$ cat config.mk
export PLATFORM = asap7
export DESIGN_NAME = chunked_adder
export DESIGN_NICKNAME = d
export VERILOG_FILES = /design/src/rtl/chunked_adder.sv
export SDC_FILE = /design/constraint.sdc
export NUM_CORES = 1
export LEC_CHECK = 0
export BUFFER_PORTS_ARGS = -buffer_cell BUFx4_ASAP7_75t_R
export CAP_MARGIN = 0
export CORE_UTILIZATION = 55
export CORNER = TC
export DETAILED_ROUTE_END_ITERATION = 7
export GPL_ROUTABILITY_DRIVEN = 0
export PLACE_DENSITY = 0.81
export SETUP_SLACK_MARGIN = 30.0
export SLEW_MARGIN = 5
export SYNTH_ARGS = -nofsm -noshare
export SYNTH_HDL_FRONTEND = slang
export SYNTH_SLANG_ARGS = --single-unit
$ cat constraint.sdc
# times in ps, capacitances in fF
create_clock -name clk -period 880 [get_ports clk]
set_clock_uncertainty 20 [all_clocks]
set_input_delay 88 -clock clk [delete_from_list [all_inputs] [get_ports clk]]
set_output_delay 88 -clock clk [all_outputs]
set_load 0.5 [all_outputs]
$ cat src/rtl/chunked_adder.sv
// Multi-cycle adder: sums a + b + cin CHUNK bits per clock, then holds the result
// behind a valid/ready handshake. Operands are captured on accept.
module chunked_adder #(
  parameter int WIDTH  = 8,
  parameter int CHUNK  = 2,
  parameter int SIGNED = 0
) (
  input  logic             clk,
  input  logic             rst_n,
  input  logic             in_valid,
  output logic             in_ready,
  input  logic [WIDTH-1:0] a,
  input  logic [WIDTH-1:0] b,
  input  logic             cin,
  output logic             out_valid,
  input  logic             out_ready,
  output logic [WIDTH-1:0] y,
  output logic             cout,
  output logic             ovf
);

  localparam int N     = WIDTH / CHUNK;
  localparam int IDX_W = (N > 1) ? $clog2(N) : 1;

  generate
    if (WIDTH < 1 || CHUNK < 1 || (WIDTH % CHUNK) != 0) begin : g_bad_params
      $error("chunked_adder: CHUNK must divide WIDTH exactly");
    end
  endgenerate

  typedef enum logic [1:0] {IDLE, BUSY, DONE} state_t;

  state_t             state_q, state_d;
  logic [WIDTH-1:0]   a_q, a_d, b_q, b_d, y_q, y_d;
  logic               carry_q, carry_d, cout_q, cout_d, ovf_q, ovf_d;
  logic [IDX_W-1:0]   idx_q, idx_d;

  logic [CHUNK-1:0]   a_chunk, b_chunk;
  logic [CHUNK:0]     csum;
  logic               carry_into_msb;

  always_comb begin
    a_chunk = a_q[idx_q*CHUNK +: CHUNK];
    b_chunk = b_q[idx_q*CHUNK +: CHUNK];
    csum    = {1'b0, a_chunk} + {1'b0, b_chunk} + {{CHUNK{1'b0}}, carry_q};
    // Sum bit = a ^ b ^ carry-in, so the carry entering the top bit falls out for free.
    carry_into_msb = csum[CHUNK-1] ^ a_chunk[CHUNK-1] ^ b_chunk[CHUNK-1];
  end

  always_comb begin
    state_d   = state_q;
    a_d       = a_q;
    b_d       = b_q;
    y_d       = y_q;
    carry_d   = carry_q;
    cout_d    = cout_q;
    ovf_d     = ovf_q;
    idx_d     = idx_q;
    in_ready  = 1'b0;
    out_valid = 1'b0;
    case (state_q)
      IDLE: begin
        in_ready = 1'b1;
        if (in_valid) begin
          a_d     = a;
          b_d     = b;
          carry_d = cin;
          idx_d   = '0;
          state_d = BUSY;
        end
      end
      BUSY: begin
        y_d[idx_q*CHUNK +: CHUNK] = csum[CHUNK-1:0];
        carry_d = csum[CHUNK];
        idx_d   = idx_q + 1'b1;
        if (idx_q == IDX_W'(N - 1)) begin
          cout_d  = csum[CHUNK];
          ovf_d   = (SIGNED != 0) ? (carry_into_msb ^ csum[CHUNK]) : csum[CHUNK];
          idx_d   = '0;
          state_d = DONE;
        end
      end
      DONE: begin
        out_valid = 1'b1;
        if (out_ready) state_d = IDLE;
      end
      default: state_d = IDLE;
    endcase
  end

  always_ff @(posedge clk) begin
    if (!rst_n) begin
      state_q <= IDLE;
      a_q     <= '0;
      b_q     <= '0;
      y_q     <= '0;
      carry_q <= 1'b0;
      cout_q  <= 1'b0;
      ovf_q   <= 1'b0;
      idx_q   <= '0;
    end else begin
      state_q <= state_d;
      a_q     <= a_d;
      b_q     <= b_d;
      y_q     <= y_d;
      carry_q <= carry_d;
      cout_q  <= cout_d;
      ovf_q   <= ovf_d;
      idx_q   <= idx_d;
    end
  end

  assign y    = y_q;
  assign cout = cout_q;
  assign ovf  = ovf_q;

endmodule

==> metrics.txt, run 1 <==
run status=finished, final reports clean; type of element launching the critical path=flop; num rows=22; Max VDD drop=1.09 mV; clock period minus worst slack=397 ps; setup repair after global routing missed its margin=false; leading cell type in the layout, fill and taps excluded=BUFx4_ASAP7_75t_R; number of synthesized register bits=30; Routed WL per cell=1.42 um; pin count of the biggest net entering global routing=30; die height=8.18 um; post-synth cell types=24; Synthesis Warnings=1; number of endpoints failing setup at the final stage=0; number of vias after detailed routing=1364; Worst Path Max Fanout=20; maximum buffer depth of the clock tree=2; count of buffers from port buffering=32; # nets final=213; library cell used as clock root buffer=BUFx2_ASAP7_75t_R; post-synthesis instance total=163; flip-flop and latch area=8.75 sq um; Final Routed Wirelength=334 um; Post-Synthesis Net Count=186; power per cell area=3600 nW/um^2; Area growth, synth to finish=19.2%; most prevalent standard cell on the critical path=FAx1_ASAP7_75t_R; sequential-to-total area share from yosys stat=41.7%; pre-CTS setup slack=483 ps; kind of path behind the tightest hold check=input pin to flop; Total Die Area=66.8 sq um; kind of critical path=flop to flop; Reg clk slew, reported paths=29 ps; n_diodes=0; total track usage=6.70%; Critical Path, Cell by Cell=AND2x2 > AO21x1 > OA21x2 > FAx1 > FAx1 > INVx1 > OA211x2; maximum capacitance violations=0; Core Area=36.2 sq um; number of clock buffers inserted by TritonCTS=5; number of search-and-repair iterations in the first detailed-routing pass=2; Slew @ Worst Pin=148 ps; initial core utilization=57.9%; antenna violation net count after detailed routing=0; average via count per standard cell=5.80; most common flop cell mapped by yosys=DFFHQNx1_ASAP7_75t_R; leakage dissipation=22.8 nW; PostCTS Resize Cnt=0; total power consumption of the routed design=90.0 uW; width of the chip=8.18 um; final core utilization=69.0%; layout cell share with drive strength beyond 1=45.0%; number of violations reported at the end of detailed-routing iteration 0=28; Filler cells=199; multi-input gate area in the final layout=9.81 sq um; highest achievable clock rate=2520 MHz; vias in the first global route=1401; clock tree from TritonCTS=done; number of hold buffers added after CTS=0; critical path's slowest cell=DFFHQNx1_ASAP7_75t_R; half-perimeter wire length after placement=262 um; worst-skew pair later-pin latency=50 ps; number of setup buffers added after CTS=0; first-pass GRT wire length=579 um; worst slew margin relative to its limit=53.9%; IO Pins=33; commonest non-fill, non-tap cells in the layout=BUFx4_ASAP7_75t_R (32), OA211x2_ASAP7_75t_R (30), DFFHQNx1_ASAP7_75t_R (30), INVx1_ASAP7_75t_R (25), NAND2x1_ASAP7_75t_R (21); Worst Slack Setup Final=483 ps; share of the clock period used by the worst path after layout=45.1%; sort of element at the end of the critical path=flop; Synth Area per Inst=0.129 sq um; Crit path largest cell delay=111 ps; max-slew violations=0; Data arrival, critical path=415 ps; worst hold slack=45.8 ps; post-detailed-route DRC marker count=0; Synth Cell Area=21.0 sq um; total count of hold-check failures in the final report=0; required time of the worst setup path=898 ps; Synth async-reset ratio=0%; setup TNS after final layout=0 ps; total number of clock tree sinks=30; number of H-tree branching levels=2; sum of overflow across all layers after global routing=0
-- critical path: cells and delay by family, from the launching register on --
family                     cells  cell delay (ps)
DFF                            1              111
adders and majority gates      2              101
AOI/OAI and AO/OA              3               80
and+or+nand+nor                1               44
buffers and inverters          1               25
-- metrics by stage --
stage / area [sq um] / instances
4_1_cts: 25.0 / 235
3_3_place_gp: 24.3 / 227
6_report: 25.0 / 235
2_1_floorplan: 21.0 / 163
3_5_place_dp: 24.3 / 227
5_1_grt: 25.0 / 235
-- sequential cells by signal, indices dropped and copies added, names as in the netlist --
name,cells
a_q,8
b_q,8
y,8
idx_q,2
state_q,2
carry_q,1
ovf,1
-- synthesized netlist by cell type (2+ instances only) --
cell type | n | area, sq um
DFFHQNx1_ASAP7_75t_R | 30 | 8.75
OA211x2_ASAP7_75t_R | 30 | 3.50
INVx1_ASAP7_75t_R | 25 | 1.09
NAND2x1_ASAP7_75t_R | 21 | 1.84
AO21x1_ASAP7_75t_R | 14 | 1.22
AND2x2_ASAP7_75t_R | 5 | 0.437
BUFx2_ASAP7_75t_R | 5 | 0.365
BUFx3_ASAP7_75t_R | 4 | 0.350
NOR2x1_ASAP7_75t_R | 4 | 0.350
OA21x2_ASAP7_75t_R | 4 | 0.408
OR3x1_ASAP7_75t_R | 4 | 0.350
AND3x1_ASAP7_75t_R | 2 | 0.175
BUFx6f_ASAP7_75t_R | 2 | 0.292
FAx1_ASAP7_75t_R | 2 | 0.408
OR4x2_ASAP7_75t_R | 2 | 0.233
-- worst paths after layout --
path                                   end  startpoint  cells after the start  slack (ps)
worst max-delay path                  y[3]    idx_q[1]                      7         483
worst min-delay path            state_q[1]   out_ready                      3          46
worst max register to register        y[3]    idx_q[1]                      7         483
worst min register to register        y[4]        y[4]                      3          56
-- cell type report --
type	instances	share of cell area, %
Clock buffer	8	3.03
Inverter	26	4.60
Multi-Input combinational cell	95	39.2
Sequential cell	30	35.0
Tap cell	44	5.13
Timing Repair Buffer	32	13.1
-- report_power, final --
group | switching [mW] | leakage (nW) | internal (mW)
Sequential | 0.00219 | 6.73 | 0.0434
Combinational | 0.00740 | 15.2 | 0.0100
Clock | 0.0133 | 0.853 | 0.0137
-- kinds of logic after synthesis --
| family | Yosys count | synth area share [%] |
|---|---|---|
| simple gates | 43 | 19.2 |
| fa+ha+maj | 2 | 1.95 |
| compound gates | 50 | 25.6 |
| flops | 30 | 41.7 |
| buf+inv | 38 | 11.5 |
-- per-layer routing --
| metal | vias to the layer above | wire length [um] | track usage, % |
|---|---|---|---|
| M1 | 592 | - | - |
| M2 | 683 | 127 | 13.4 |
| M7 | - | 0 | 0 |
| M4 | 21 | 26 | 3.03 |
| M5 | 0 | 18 | 3.31 |
| M6 | 0 | 0 | 0 |
| M3 | 68 | 160 | 13.2 |
No activity file was read; power rests on OpenSTA's default activity.
==> inputs of run 2 (changes only) <==
CORE_UTILIZATION = 49   (was 55)
PLACE_DENSITY = 0.76   (was 0.81)
clock period = 360 ps   (was 880 ps; I/O delays follow)
==> run 2 against run 1 <==
Cell count up 7.2%. Count of clock-buffer cells in the layout decreased by 2. Fmax grew 17%. Final area rose by 5.1%. Worst setup slack worse by 460 ps. Largest cell class unchanged.
==> metrics.txt, run 2 (same netlist as run 1, synthesis figures left out) <==
M4 wire length=30 um (+15%); Area growth, synth to finish=25.4%; antenna violation net count after detailed routing=0 (unchanged); Slew @ Worst Pin=107 ps (-41.1 ps); sum of overflow across all layers after global routing=0 (unchanged); power per cell area=7980 nW/um^2 (+120%); number of vias after detailed routing=1481 (+8.6%); number of endpoints failing setup at the final stage=0 (unchanged); die height=8.54 um (+4.5%); type of element launching the critical path=flop; Routed WL per cell=1.43 um (+0.79%); sort of element at the end of the critical path=flop; number of violations reported at the end of detailed-routing iteration 0=28 (unchanged); num rows=23 (+4.5%); routed wire length on M3=170 um (+6.3%); max-slew violations=0 (unchanged); total track usage=6.76% (+0.060 points); leakage dissipation=24.8 nW (+9.0%); layout cell share with drive strength beyond 1=50.0% (+5.0 points); kind of path behind the tightest hold check=input pin to flop; library cell used as clock root buffer=BUFx2_ASAP7_75t_R; Reg clk slew, reported paths=28 ps (-2 ps); wire length on M2=139 um (+9.4%); maximum buffer depth of the clock tree=2 (unchanged); worst slew margin relative to its limit=66.7% (+13 points); Core Area=40.2 sq um (+11%); Total Die Area=73.0 sq um (+9.2%); number of H-tree branching levels=2 (unchanged); number of search-and-repair iterations in the first detailed-routing pass=4 (+2); first-pass GRT wire length=610 um (+5.4%); # nets final=230 (+8.0%); commonest non-fill, non-tap cells in the layout=BUFx4_ASAP7_75t_R (32), OA211x2_ASAP7_75t_R (30), DFFHQNx1_ASAP7_75t_R (29), INVx1_ASAP7_75t_R (24), NAND2x1_ASAP7_75t_R (21); vias in the first global route=1447 (+3.3%); n_diodes=0 (unchanged); clock tree from TritonCTS=done; number of clock buffers inserted by TritonCTS=5 (unchanged); clock period minus worst slack=338 ps (-58.5 ps); setup repair after global routing missed its margin=true; design area=26.3 sq um (+5.1%); worst-skew pair later-pin latency=49 ps (about the same); maximum capacitance violations=0 (unchanged); total number of clock tree sinks=30 (unchanged); pre-CTS setup slack=-0.677 ps (-484 ps); final core utilization=65.4% (-3.7 points); total count of hold-check failures in the final report=0 (unchanged); width of the chip=8.54 um (+4.5%); half-perimeter wire length after placement=268 um (+2.3%); run status=finished, final reports clean; required time of the worst setup path=385 ps (-513 ps); kind of critical path=flop to flop; average via count per standard cell=5.88 (+1.3%); post-detailed-route DRC marker count=0 (unchanged); initial core utilization=52.1% (-5.7 points); Max VDD drop=2.44 mV (+120%); Final Routed Wirelength=361 um (+8.1%); Worst Path Max Fanout=5 (-75%); count of buffers from port buffering=32 (unchanged); share of the clock period used by the worst path after layout=93.9% (+49 points); highest achievable clock rate=2960 MHz (+17%); Worst Slack Setup Final=22.0 ps (-461 ps); leading cell type in the layout, fill and taps excluded=BUFx4_ASAP7_75t_R; total cell area at the placement stage=24.6 sq um (+1.6%); pin count of the biggest net entering global routing=30 (unchanged); Data arrival, critical path=363 ps (-52 ps); IO Pins=33 (unchanged)
==> run 2: path summary, 6_finish.rpt <==
path                  from     end  slack (ps)  cells past startpoint
setup / recovery  idx_q[1]    y[1]          22                      9
hold reg to reg       y[1]    y[1]          56                      2
setup reg to reg  idx_q[1]    y[1]          22                      9
hold / removal        a[3]  a_q[3]           3                      2
==> run 2: through the flow <==
step	cells	TNS [ps]	power, mW	hold slack, ps
after CTS	243	0	0.208	2.71
after global routing	252	0	0.216	0.141
after floorplan	163	0	0.151	28.8
after detailed placement	232	-1.75	0.159	52.2
after global placement	232	0	0.158	51.6
final	252	0	0.210	3.18
==> run 2: layout make-up <==
cell class                      count  area (sq um)
Tap cell                           46          1.34
Clock buffer                        6         0.481
Fill cell                         225          13.9
Multi-Input combinational cell     95          9.87
Timing Repair Buffer               49          4.68
Inverter                           26          1.17
Sequential cell                    30          8.76
==> run 2: power breakdown <==
group          internal [mW]  switching, mW  total [mW]
clock network         0.0193         0.0311      0.0504
registers              0.106        0.00452       0.111
logic                 0.0286         0.0202      0.0488
==> run 2: timing repair <==
| item | 4_1_cts | 5_1_grt |
|---|---|---|
| setup buffers | 4 | 1 |
| gates resized for setup | 3 | 0 |
| pin swaps | 3 | 1 |
| endpoints found under the hold margin | 1 | 8 |
| hold buffers | 1 | 8 |
| endpoints found under the setup margin | 5 | 5 |
==> run 2: routing by layer <==
| metal | up-vias | track usage [%] | part of all wire, % |
|---|---|---|---|
| M6 | 0 | 0 | 0 |
| M2 | 767 | 13.4 | 39 |
| M5 | 0 | 2.79 | 5.8 |
| M3 | 69 | 13.6 | 47 |
| M4 | 21 | 3.37 | 8.3 |
| M7 | - | 0 | 0 |
| M1 | 624 | - | - |
==> run 2: critical path, stage by stage, from the launching register on <==
cell,delay [ps]
DFFHQNx2_ASAP7_75t_R,66
BUFx3_ASAP7_75t_R,27
AND2x2_ASAP7_75t_R,20
AO21x1_ASAP7_75t_R,21
OA21x2_ASAP7_75t_R,26
FAx1_ASAP7_75t_R,30
FAx1_ASAP7_75t_R,54
BUFx3_ASAP7_75t_R,26
NAND2x1_ASAP7_75t_R,8
OA211x2_ASAP7_75t_R,34
==> inputs of run 3 (changes only) <==
CORE_UTILIZATION = 55   (was 49)
PLACE_DENSITY = 0.81   (was 0.76)
SETUP_SLACK_MARGIN = 15.0   (was 30.0)
clock period = 440 ps   (was 360 ps; I/O delays follow)
==> run 3 against run 2 <==
Worst setup slack better by 38 ps. Clock power is 20% lower. Fmax is 11% lower. Count of clock-buffer cells in the layout stayed put. Highest routed layer unchanged. First-iteration DRC count is 25% higher. Hold slack better by 1.8 ps. Largest cell class unchanged. Critical path depth stayed put. Global-route usage is 0.26 points higher. Total power is 20% lower. Register-to-register slack better by 38 ps.
==> metrics.txt, run 3 (same netlist as run 1, synthesis figures left out) <==
sum of overflow across all layers after global routing=0 (unchanged); width of the chip=8.18 um (-4.3%); setup TNS after final layout=0 ps (unchanged); setup repair after global routing missed its margin=false; clock tree from TritonCTS=done; number of clock buffers inserted by TritonCTS=5 (unchanged); kind of path behind the tightest hold check=input pin to flop; total count of hold-check failures in the final report=0 (unchanged); worst slew margin relative to its limit=67.2% (+0.51 points); Crit path largest cell delay=81 ps (+15 ps); # nets final=215 (-6.5%); Final Routed Wirelength=342 um (-5.3%); total number of clock tree sinks=30 (unchanged); n_diodes=0 (unchanged); Comb power frac=21.4% (-1.8 points); maximum capacitance violations=0 (unchanged); total track usage=7.02% (+0.26 points); antenna violation net count after detailed routing=0 (unchanged); Slew @ Worst Pin=105 ps (-1.62 ps); PostCTS Resize Cnt=0 (-3); average via count per standard cell=6.11 (+4.0%); die height=8.18 um (-4.3%); kind of critical path=flop to flop; layout cell share with drive strength beyond 1=45.0% (-5.0 points); leakage dissipation=23.0 nW (-7.4%); NetSw=44.1 uW (-21%); run status=finished, final reports clean; Total Die Area=66.8 sq um (-8.4%); half-perimeter wire length after placement=273 um (+1.8%); clock period minus worst slack=380 ps (+42.3 ps); critical path's slowest cell=DFFHQNx1_ASAP7_75t_R; Worst Slack Setup Final=59.7 ps (+37.7 ps); family with the most delay on the worst path=adder cells; proportion of power drawn by flip-flops and latches=54.4% (+1.7 points); required time of the worst setup path=457 ps (+72 ps); type of element launching the critical path=flop; leading cell type in the layout, fill and taps excluded=BUFx4_ASAP7_75t_R; Critical Path, Cell by Cell=BUFx6f > NAND2x1 > OA211x2 > INVx1 > OA21x2 > FAx1 > FAx1 > INVx1 > OA211x2; Worst Path Max Fanout=10 (+5); switching share of power=26.4% (-0.18 points); power per cell area=6690 nW/um^2 (-16%); Core Area=36.2 sq um (-9.9%); maximum buffer depth of the clock tree=2 (unchanged); number of H-tree branching levels=2 (unchanged); initial core utilization=57.9% (+5.7 points); number of search-and-repair iterations in the first detailed-routing pass=2 (-2); reg2reg path depth=9 (unchanged); share of the clock period used by the worst path after layout=86.4% (-7.5 points); highest achievable clock rate=2630 MHz (-11%); library cell used as clock root buffer=BUFx2_ASAP7_75t_R; sort of element at the end of the critical path=flop; Reg clk slew, reported paths=26 ps (-2 ps); vias in the first global route=1425 (-1.5%); WP buf/inv=3 (+1); instance count along the most critical hold path=3 (+1); number of hold buffers added after CTS=0 (-1); Routed WL per cell=1.46 um (+1.6%); number of cells on the critical path=9 (unchanged); Max VDD drop=1.98 mV (-19%); power share of the clock group=24.2% (+0.2 points); number of violations reported at the end of detailed-routing iteration 0=35 (+25%); pre-CTS setup slack=60.9 ps (+61.5 ps); total internal power=123 uW (-20%); Data arrival, critical path=397 ps (+34 ps); Area growth, synth to finish=19.0%; count of buffers from port buffering=32 (unchanged); pin count of the biggest net entering global routing=30 (unchanged); commonest non-fill, non-tap cells in the layout=BUFx4_ASAP7_75t_R (32), OA211x2_ASAP7_75t_R (30), DFFHQNx1_ASAP7_75t_R (30), INVx1_ASAP7_75t_R (25), NAND2x1_ASAP7_75t_R (21); IO Pins=33 (unchanged); num rows=22 (-4.3%); number of setup buffers added after CTS=0 (-4); worst-skew pair later-pin latency=48 ps (about the same); max-slew violations=0 (unchanged); number of vias after detailed routing=1436 (-3.0%); total power consumption of the routed design=167 uW (-20%); post-detailed-route DRC marker count=0 (unchanged); number of endpoints failing setup at the final stage=0 (unchanged); first-pass GRT wire length=600 um (-1.6%)
-- run 3: tightest hold or removal path: cells and delay by family --
family,cells,cell delay (ps)
simple gates,1,16
buf+inv,1,19
compound gates,1,9
-- run 3: routing by layer --
layer	share of wire, %	global-route usage, %	wire length [um]	up-vias
M5	4.7	3.05	16	0
M6	0	0	0	0
M4	7.3	3.41	25	20
M2	38	13.7	130	760
M7	0	0	0	-
M1	-	-	-	594
M3	50	14.2	170	62
-- run 3: power by group through the flow --
stage | clock (mW) | sequential, mW | combinational, mW
floorplan | 0 | 0.0928 | 0.0300
global placement | 0 | 0.0942 | 0.0351
detailed placement | 0 | 0.0942 | 0.0356
CTS | 0.0409 | 0.0909 | 0.0357
global route | 0.0429 | 0.0912 | 0.0375
finish | 0.0404 | 0.0909 | 0.0358
-- run 3: layout make-up --
| cell class | count | area [sq um] |
|---|---|---|
| flip-flops and latches | 30 | 8.75 |
| repair buffers | 34 | 3.50 |
| clock buffers | 6 | 0.481 |
| well taps | 44 | 1.28 |
| inverters | 26 | 1.15 |
| fillers | 206 | 11.3 |
| multi-input cells | 95 | 9.81 |
-- run 3: worst paths after layout --
path              startpoint    endpoint  slack, ps
setup / recovery    idx_q[1]        y[3]         60
hold / removal     out_ready  state_q[1]          5
setup reg to reg    idx_q[1]        y[3]         60
hold reg to reg         y[1]        y[1]         56
-- run 3: stage by stage --
stage	cell area, sq um	std cells	hold WS [ps]	utilization, %
detailed placement	24.5	229	56.3	67.6
global placement	24.5	229	55.9	67.6
finish	25.0	235	4.99	68.9
global route	25.0	235	2.90	68.9
floorplan	21.0	163	36.8	-
CTS	25.0	235	4.03	68.9
